$ cat src/rtl/ctrl_uart_decoder.sv
// ctrl_uart_decoder: 8N1 UART receiver feeding a small ASCII command parser.
// Each message "<ch><hex_hi><hex_lo>\n" with ch in '0'..'6' loads one byte
// into out[ch]. CR bytes are ignored, and malformed messages are dropped.
module ctrl_uart_decoder #(
  parameter int fCLK  = 50_000_000,
  parameter int fBAUD = 9_600
) (
  input  logic       clk,
  input  logic       reset_n,
  input  logic       CTRL_RX,
  output logic [7:0] out [0:6]
);

  // Oversampling divider, rounded to the nearest integer.
  localparam int N_TICK = (fCLK + 8 * fBAUD) / (16 * fBAUD);
  localparam int TICK_W = (N_TICK > 1) ? $clog2(N_TICK) : 1;
  localparam logic [TICK_W-1:0] TICK_LAST = TICK_W'(N_TICK - 1);

  typedef enum logic [1:0] {RX_IDLE, RX_START, RX_DATA, RX_STOP} rx_state_t;
  typedef enum logic [1:0] {WAIT_CH, WAIT_HI, WAIT_LO, WAIT_END} dec_state_t;

  // Returns {valid, nibble} for an ASCII hex digit.
  function automatic logic [4:0] hex_nib(input logic [7:0] c);
    logic [4:0] r;
    if (c >= 8'h30 && c <= 8'h39) begin
      r = {1'b1, c[3:0]};
    end else if ((c >= 8'h41 && c <= 8'h46) || (c >= 8'h61 && c <= 8'h66)) begin
      r = {1'b1, c[3:0] + 4'd9};
    end else begin
      r = 5'b0_0000;
    end
    return r;
  endfunction

  logic [TICK_W-1:0] tick_cnt_r;
  logic              ce_16_r;
  logic              rx_meta_r, rx_sync_r;
  rx_state_t         rx_state_r, rx_nxt_s;
  logic [3:0]        rx_tick_r;
  logic [2:0]        rx_bit_r;
  logic [7:0]        rx_shift_r, rx_data_r;
  logic              rx_new_r;
  logic              rx_tick_clr_s, rx_tick_inc_s, rx_shift_s, rx_done_s;
  dec_state_t        dec_state_r, dec_nxt_s;
  logic [2:0]        ch_r;
  logic [3:0]        hi_r, lo_r;
  logic              ch_ld_s, hi_ld_s, lo_ld_s, wr_s;
  logic [4:0]        hex_s;

  // Free-running oversample divider; ce_16_r pulses once every N_TICK clocks.
  always_ff @(posedge clk or negedge reset_n) begin
    if (!reset_n) begin
      tick_cnt_r <= {TICK_W{1'b0}};
      ce_16_r    <= 1'b0;
    end else if (tick_cnt_r == TICK_LAST) begin
      tick_cnt_r <= {TICK_W{1'b0}};
      ce_16_r    <= 1'b1;
    end else begin
      tick_cnt_r <= tick_cnt_r + TICK_W'(1);
      ce_16_r    <= 1'b0;
    end
  end

  // Two-flop synchronizer for the asynchronous serial line (idles high).
  always_ff @(posedge clk or negedge reset_n) begin
    if (!reset_n) begin
      rx_meta_r <= 1'b1;
      rx_sync_r <= 1'b1;
    end else begin
      rx_meta_r <= CTRL_RX;
      rx_sync_r <= rx_meta_r;
    end
  end

  // Receiver state register.
  always_ff @(posedge clk or negedge reset_n) begin
    if (!reset_n) begin
      rx_state_r <= RX_IDLE;
    end else begin
      rx_state_r <= rx_nxt_s;
    end
  end

  // Receiver next-state and datapath controls; only acts on oversample ticks.
  always_comb begin
    rx_nxt_s      = rx_state_r;
    rx_tick_clr_s = 1'b0;
    rx_tick_inc_s = 1'b0;
    rx_shift_s    = 1'b0;
    rx_done_s     = 1'b0;
    if (ce_16_r) begin
      case (rx_state_r)
        RX_IDLE: begin
          if (!rx_sync_r) begin
            rx_nxt_s      = RX_START;
            rx_tick_clr_s = 1'b1;
          end else begin
            rx_nxt_s = RX_IDLE;
          end
        end
        RX_START: begin
          if (rx_tick_r == 4'd7) begin
            rx_tick_clr_s = 1'b1;
            rx_nxt_s      = rx_sync_r ? RX_IDLE : RX_DATA;
          end else begin
            rx_tick_inc_s = 1'b1;
          end
        end
        RX_DATA: begin
          if (rx_tick_r == 4'd15) begin
            rx_tick_clr_s = 1'b1;
            rx_shift_s    = 1'b1;
            rx_nxt_s      = (rx_bit_r == 3'd7) ? RX_STOP : RX_DATA;
          end else begin
            rx_tick_inc_s = 1'b1;
          end
        end
        RX_STOP: begin
          if (rx_tick_r == 4'd15) begin
            rx_tick_clr_s = 1'b1;
            rx_done_s     = rx_sync_r;
            rx_nxt_s      = RX_IDLE;
          end else begin
            rx_tick_inc_s = 1'b1;
          end
        end
        default: begin
          rx_nxt_s = RX_IDLE;
        end
      endcase
    end else begin
      rx_nxt_s = rx_state_r;
    end
  end

  // Receiver tick/bit counters, shift register and byte-valid pulse.
  always_ff @(posedge clk or negedge reset_n) begin
    if (!reset_n) begin
      rx_tick_r  <= 4'd0;
      rx_bit_r   <= 3'd0;
      rx_shift_r <= 8'h00;
      rx_data_r  <= 8'h00;
      rx_new_r   <= 1'b0;
    end else begin
      if (rx_tick_clr_s) begin
        rx_tick_r <= 4'd0;
      end else if (rx_tick_inc_s) begin
        rx_tick_r <= rx_tick_r + 4'd1;
      end
      if (rx_state_r == RX_START) begin
        rx_bit_r <= 3'd0;
      end else if (rx_shift_s) begin
        rx_bit_r <= rx_bit_r + 3'd1;
      end
      if (rx_shift_s) begin
        rx_shift_r <= {rx_sync_r, rx_shift_r[7:1]};
      end
      if (rx_done_s) begin
        rx_data_r <= rx_shift_r;
      end
      rx_new_r <= rx_done_s;
    end
  end

  // Decoder state register.
  always_ff @(posedge clk or negedge reset_n) begin
    if (!reset_n) begin
      dec_state_r <= WAIT_CH;
    end else begin
      dec_state_r <= dec_nxt_s;
    end
  end

  // Decoder next-state: advances only on a fresh byte, CR is transparent.
  always_comb begin
    dec_nxt_s = dec_state_r;
    ch_ld_s   = 1'b0;
    hi_ld_s   = 1'b0;
    lo_ld_s   = 1'b0;
    wr_s      = 1'b0;
    hex_s     = hex_nib(rx_data_r);
    if (rx_new_r && (rx_data_r != 8'h0D)) begin
      case (dec_state_r)
        WAIT_CH: begin
          if (rx_data_r >= 8'h30 && rx_data_r <= 8'h36) begin
            ch_ld_s   = 1'b1;
            dec_nxt_s = WAIT_HI;
          end else begin
            dec_nxt_s = WAIT_CH;
          end
        end
        WAIT_HI: begin
          if (hex_s[4]) begin
            hi_ld_s   = 1'b1;
            dec_nxt_s = WAIT_LO;
          end else begin
            dec_nxt_s = WAIT_CH;
          end
        end
        WAIT_LO: begin
          if (hex_s[4]) begin
            lo_ld_s   = 1'b1;
            dec_nxt_s = WAIT_END;
          end else begin
            dec_nxt_s = WAIT_CH;
          end
        end
        WAIT_END: begin
          wr_s      = (rx_data_r == 8'h0A);
          dec_nxt_s = WAIT_CH;
        end
        default: begin
          dec_nxt_s = WAIT_CH;
        end
      endcase
    end else begin
      dec_nxt_s = dec_state_r;
    end
  end

  // Message fields and the per-channel output registers.
  always_ff @(posedge clk or negedge reset_n) begin
    if (!reset_n) begin
      ch_r <= 3'd0;
      hi_r <= 4'd0;
      lo_r <= 4'd0;
      for (int i = 0; i < 7; i++) begin
        out[i] <= 8'h00;
      end
    end else begin
      if (ch_ld_s) begin
        ch_r <= rx_data_r[2:0];
      end
      if (hi_ld_s) begin
        hi_r <= hex_s[3:0];
      end
      if (lo_ld_s) begin
        lo_r <= hex_s[3:0];
      end
      if (wr_s && (ch_r <= 3'd6)) begin
        out[ch_r] <= {hi_r, lo_r};
      end
    end
  end

endmodule

$ cat config.mk
export PLATFORM = ihp-sg13g2
export DESIGN_NAME = ctrl_uart_decoder
export DESIGN_NICKNAME = d
export VERILOG_FILES = /design/src/rtl/ctrl_uart_decoder.sv
export SDC_FILE = /design/constraint.sdc
export NUM_CORES = 1
export LEC_CHECK = 0
export ABC_AREA = 1
export ABC_CLOCK_PERIOD_IN_PS = 2400
export BUFFER_PORTS_ARGS = -buffer_cell sg13g2_buf_2
export CAP_MARGIN = 20
export CORE_UTILIZATION = 25
export CTS_BUF_LIST = sg13g2_buf_16
export DETAILED_ROUTE_END_ITERATION = 12
export PLACE_DENSITY = 0.39
export SLEW_MARGIN = 25
export SYNTH_ARGS = -nofsm -noshare
export SYNTH_HDL_FRONTEND = slang
export SYNTH_SLANG_ARGS = --single-unit
$ cat constraint.sdc
create_clock -name clk -period 2.4 [get_ports clk]
set_input_delay 0 -clock clk [delete_from_list [all_inputs] [get_ports clk]]
set_output_delay 0 -clock clk [all_outputs]
set_load 0.01 [all_outputs]
==> qor.yml, run 1 <==
route:
  drc: 0
  drt-wirelength-per-cell_um: 26.71
  routed_wl_mm: 18.06
  routed-via-count: 4118
  dr.pass1.iters: 4
  drt_iter0_drc: 239
  drtAntennaViolNets: 0
  vias_per_cell: 6.092
critical_path:
  cp-end-kind: "flop"
  path_class: "flop to flop"
  worst_setup_path_start_kind: "flop"
  timing.rr.end: "out[19]$_DFFE_PN0P_"
  crit_required_ps: 2500
  r2r_slack_ps: 630
  timing.rr.start: "rx_data_r[1]$_DFFE_PN0P_"
  worst_ep_arrival_time_ps: 1860
  reg2regPathDepth: 12
  critPathMaxFanout: 8
power:
  comb_power_share: 0.008
  clkPwrFrac: 0.388
  vdd_drop_max_uv: 9329
  cellPowerDensity_mw_per_mm2: 374.1
  power_uw: 3992
  switching_share: 0.1372
  p_leak_uw: 1.748
  p_int_uw: 3443
  power_switching_uw: 547.8
  p_seq_frac: 0.603
floorplanning:
  ioPinCount: 59
  die_w_um: 232.2
  coreArea_mm2: 0.03794
  die_area_mm2: 0.05393
  fp.dieH_um: 232.2
  rows: 51
  n_tap_cell: 0
  start_util: 0.2563
synth:
  synth.distinct_cells: 28
  synth_cells: 590
  netlist_top_cells_area: "dfrbpq_1, nand2_1, nand4_1, nand2_2, buf_16"
  yosysTopAreaCellShare: 0.5390
  syn_nets: 593
  synth_top_cell_by_area: "dfrbpq_1"
  syn-cell-area_mm2: 0.009725
  synth_area_per_cell_um2: 16.48
  yosysWarnings: 1
  yosysSeqAreaShare: 0.5390
  ys_seq_elements: 107
layout:
  final_common_cell: "nand2_1"
  nNetsFinal: 676
  syn_to_final_growth_pct: 9.739
  final_cell_mix: "nand2_1, dfrbpq_1, nand4_1"
  drive_gt1_frac: 0.1893
  diodes: 0
global_route:
  grt_antenna_before_repair: 0
  grt_max_degree: 17
  gr-total-overflow: 0
  grt_pass1_wl_mm: 28.43
  grt_pass1_vias: 4241
  gr-usage-all-layers: 0.04579
sta:
  drv_slew: 0
  fin_crit_ps: 1769
  fin_skew_ps: 3.096
  hold_viol: 0
  fin_setup_tns_ps: 0
  max_freq_mhz: 565.4
  drv_fanout: 1
  grt_setup_unrepaired: "no"
  tightest_slew_ps: 489.4
  setup_violations: 0
  post-route-period-util: 0.7369
  slew_headroom: 0.8048
placed_design:
  dp_hpwl_mm: 13.79
  place.gp.congestion: 0.4735
  io_buffers: 58
outcome:
  status: "finished, violations left"
  violations: "fanout limit"
clock_network:
  clock-sinks: 107
  clockRootBuffer: "buf_16"
  cts_tree: "done"
  worstSkewPairLatency_ps: 220
  htree_num_levels: 4
  path_clk_slew_ps: 30
  clk_path_buf_depth: 2
  numCtsBuffers: 17
flow_run:
  maxCapViolCount: 0
min_path:
  hold_path_class: "input port to asynchronous set/reset pin"
[cells by family (layout without fill, tap and decap cells)]
| logic type | count (synthesis) | in the layout | share of synthesized area |
|---|---|---|---|
| buf+inv | 88 | 174 | 0.1056 |
| flops | 107 | 107 | 0.5390 |
| xor+xnor | 6 | 6 | 0.008955 |
| simple gates | 355 | 355 | 0.3146 |
| compound gates | 34 | 34 | 0.03190 |
[cell type report]
type / count / area (um2)
Multi-Input combinational cell: 395 / 3456
Timing Repair Buffer: 109 / 907.2
Clock inverter: 5 / 27.22
Fill cell: 2575 / 27270
Inverter: 43 / 268.5
Clock buffer: 17 / 771.1
Sequential cell: 107 / 5242
[worst max path at each step]
stage	startpoint	cells after the start	slack, ps	end
CTS	rx_data_r[1]$_DFFE_PN0P_	12	610	out[23]$_DFFE_PN0P_
global route	rx_data_r[1]$_DFFE_PN0P_	12	460	out[16]$_DFFE_PN0P_
global placement	rx_data_r[1]$_DFFE_PN0P_	10	730	out[20]$_DFFE_PN0P_
floorplan	rx_data_r[1]$_DFFE_PN0P_	12	1350	out[10]$_DFFE_PN0P_
detailed placement	rx_data_r[1]$_DFFE_PN0P_	12	630	out[23]$_DFFE_PN0P_
finish	rx_data_r[1]$_DFFE_PN0P_	12	630	out[19]$_DFFE_PN0P_
[what timing repair did]
item	CTS	global route
endpoints found under the setup margin	0	0
setup buffers	0	0
gates resized for setup	0	0
hold endpoints to repair	1	0
hold buffers	1	0
[critical path, cell delays in order, from the launching register on]
cell	delay, ps
dfrbpq_1	240
buf_1	200
inv_8	40
nand2_2	40
nor2_2	40
nand2_2	50
nand2_2	100
nor2_2	110
buf_1	180
buf_1	180
nand3_1	320
nand2_1	100
nand2_1	60
[stage by stage]
stage                     instances  area (um2)  hold slack, ps  worst slack (ps)  utilization
after detailed placement        653        9858           111.3             633.7       0.2598
after global routing            676       10670           40.95             455.8       0.2813
after CTS                       676       10670           33.38             610.0       0.2813
after global placement          653        9858           113.7             727.3       0.2598
after floorplan                 590        9725           50.84              1352            -
final                           676       10670           54.84             631.4       0.2813
[power by group through the flow]
stage          registers [uW]  logic, uW  clock network (uW)
6_report                 2410       33.3                1550
5_1_grt                  2410       37.6                1650
4_1_cts                  2410       34.8                1590
3_5_place_dp             2430       33.8                   0
3_3_place_gp             2430       33.0                   0
2_1_floorplan            2430       2.07                   0
[cell usage after synthesis]
master / instances
nand2_1: 181
dfrbpq_1: 107
nand4_1: 60
inv_1: 36
nand2_2: 34
nor2_1: 29
o21ai_1: 24
nand3_1: 23
buf_2: 16
buf_4: 15
a21oi_1: 9
nor3_1: 8
buf_16: 6
inv_2: 5
nor2_2: 5
buf_1: 4
buf_8: 4
nor2b_1: 4
nand2b_1: 3
nor3_2: 3
xnor2_1: 3
xor2_1: 3
inv_8: 2
nor2b_2: 2
a22oi_1: 1
nand2b_2: 1
nand3b_1: 1
nor4_1: 1
[state kept, by name (all words and copies together), names as in the netlist]
signal / cells
ce_16_r: 1
ch_r: 3
dec_state_r: 2
hi_r: 4
lo_r: 4
out: 56
rx_bit_r: 3
rx_data_r: 8
rx_meta_r: 1
rx_new_r: 1
rx_shift_r: 8
rx_state_r: 2
rx_sync_r: 1
rx_tick_r: 4
tick_cnt_r: 9
[metal layers]
layer	vias to the layer above	wire length, um	GRT usage
Metal5	-	0	0
Metal4	0	547	0.001049
Metal3	72	8137	0.07520
Metal2	1870	9371	0.1105
Metal1	2176	-	-
No activity file was read; power rests on OpenSTA's default activity.
==> inputs of run 2 (changes only) <==
--- a/config.mk
+++ b/config.mk
@@ -6,13 +6,13 @@
 export NUM_CORES = 1
 export LEC_CHECK = 0
 export ABC_AREA = 1
-export ABC_CLOCK_PERIOD_IN_PS = 2400
+export ABC_CLOCK_PERIOD_IN_PS = 1500
 export BUFFER_PORTS_ARGS = -buffer_cell sg13g2_buf_2
 export CAP_MARGIN = 20
 export CORE_UTILIZATION = 25
 export CTS_BUF_LIST = sg13g2_buf_16
 export DETAILED_ROUTE_END_ITERATION = 12
-export PLACE_DENSITY = 0.39
+export PLACE_DENSITY = 0.4
 export SLEW_MARGIN = 25
 export SYNTH_ARGS = -nofsm -noshare
 export SYNTH_HDL_FRONTEND = slang
==> constraint.sdc (replaced) <==
create_clock -name clk -period 1.5 [get_ports clk]
set_input_delay 0 -clock clk [delete_from_list [all_inputs] [get_ports clk]]
set_output_delay 0 -clock clk [all_outputs]
set_load 0.01 [all_outputs]
==> run 2 against run 1 <==
The run still ends with fanout limit unresolved. Design area increased by 1.4%. Utilization rose by 0.39 points. Register-to-register slack worse by 480 ps. Clock skew rose by 9.0 ps. Largest cell class unchanged. Highest routed layer unchanged.
==> qor.yml, run 2 (synthesis gave the netlist of run 1 again) <==
outcome:
  status: "finished, violations left"
  violations: "fanout limit"
floorplanning:
  fp.dieH_um: 232.2
  coreArea_mm2: 0.03794
  rows: 51
  n_tap_cell: 0
  die_w_um: 232.2
  start_util: 0.2563
  die_area_mm2: 0.05393
  ioPinCount: 59
critical_path:
  path_class: "flop to flop"
  critPathMaxFanout: 7
  worst_setup_path_start_kind: "flop"
  crit_required_ps: 1590
  worst_ep_arrival_time_ps: 1430
  cp-end-kind: "flop"
layout:
  finish.utilization: 0.2852
  largestRegisters: "out (56), tick_cnt_r (9)"
  nNetsFinal: 692
  final_cell_mix: "nand2_1, dfrbpq_1, buf_2"
  largest_reg_flops: 56
  top_register: "out"
  diodes: 0
  syn_to_final_growth_pct: 11.25
  drive_gt1_frac: 0.1936
  final_common_cell: "nand2_1"
sta:
  slew_headroom: 0.8787
  grt_setup_unrepaired: "no"
  hold_viol: 0
  timing.hold.ws_ps: 54.77
  tightest_slew_ps: 304.0
  fin_setup_tns_ps: 0
  fin_crit_ps: 1344
  fin_skew_ps: 12.06
  drv_fanout: 1
  max_freq_mhz: 743.8
  setup_violations: 0
  post-route-period-util: 0.8963
  drv_slew: 0
route:
  routed-via-count: 4180
  drt-wirelength-per-cell_um: 26.68
  dr.pass1.iters: 4
  vias_per_cell: 6.040
  drtAntennaViolNets: 0
  routed_wl_mm: 18.46
  drc: 0
  drt_iter0_drc: 142
clock_network:
  htree_num_levels: 4
  cts_tree: "done"
  clockRootBuffer: "buf_16"
  clk_path_buf_depth: 2
  path_clk_slew_ps: 30
  cts_setup_buffers: 0
  cts_resized: 0
  cts_hold_buf: 1
  worstSkewPairLatency_ps: 220
  clock-sinks: 107
  numCtsBuffers: 17
power:
  cellPowerDensity_mw_per_mm2: 589.5
  p_leak_uw: 1.740
  vdd_drop_max_uv: 16910
flow_run:
  maxCapViolCount: 0
placed_design:
  io_buffers: 58
  dp_hpwl_mm: 14.08
  place.gp.congestion: 0.4766
min_path:
  hold_path_class: "input port to asynchronous set/reset pin"
global_route:
  gr-usage-all-layers: 0.04616
  grt_pass1_wl_mm: 28.69
  gr-total-overflow: 0
  grt_antenna_before_repair: 0
  grt_pass1_vias: 4303
  grt_max_degree: 17
run 2: changes by cell type in the layout (fill, tap and decap cells not counted):
| cell | delta |
|---|---|
| buf_2 | +4 |
| buf_4 | +1 |
| buf_8 | +1 |
| buf_1 | +10 |
run 2: cell type report:
class | instances | area (um2)
multi-input combinational | 395 | 3456
clock buffer | 17 | 771.1
fill | 2586 | 27120
inverter | 43 | 268.5
timing repair buffer | 125 | 1054
sequential | 107 | 5242
clock inverter | 5 | 27.22
run 2: worst paths after layout:
kind / cells after the start / slack [ps] / end / start
hold / removal: 1 / 50 / out[17]$_DFFE_PN0P_ / reset_n
min in group clk: 0 / 190 / rx_sync_r$_DFF_PN1_ / rx_meta_r$_DFF_PN1_
max in group asynchronous: 3 / 920 / out[50]$_DFFE_PN0P_ / reset_n
hold reg to reg: 0 / 190 / rx_sync_r$_DFF_PN1_ / rx_meta_r$_DFF_PN1_
setup reg to reg: 10 / 160 / out[19]$_DFFE_PN0P_ / rx_data_r[0]$_DFFE_PN0P_
setup / recovery: 10 / 160 / out[19]$_DFFE_PN0P_ / rx_data_r[0]$_DFFE_PN0P_
run 2: stage by stage:
| stage | area, um2 | std cells | power (uW) | setup slack (ps) |
|---|---|---|---|---|
| floorplan | 9725 | 590 | 3891 | 451.8 |
| global placement | 10000 | 669 | 3939 | 144.8 |
| detailed placement | 10000 | 669 | 3941 | 147.9 |
| CTS | 10820 | 692 | 6441 | 122.8 |
| global route | 10820 | 692 | 6531 | 9.714 |
| finish | 10820 | 692 | 6378 | 155.6 |
run 2: layer usage:
metal / up-vias / track usage / wire length (um)
Metal5: - / 0 / 0
Metal4: 0 / 0 / 450
Metal3: 68 / 0.07747 / 8460
Metal2: 1906 / 0.1104 / 9550
Metal1: 2206 / - / -
run 2: worst max-delay path: stages (launching register included):
cell	delay [ps]
dfrbpq_1	260
inv_8	50
nand2_2	50
nor3_2	90
nand2_1	70
nor2_2	70
buf_1	150
nand3_1	220
buf_4	160
nand2_1	40
nand2_1	50
run 2: power by group:
group	switching (uW)	internal [uW]	total (uW)
logic	43.0	11.3	54.3
clock network	823	1640	2470
registers	0.659	3850	3850
total	867	5510	6380
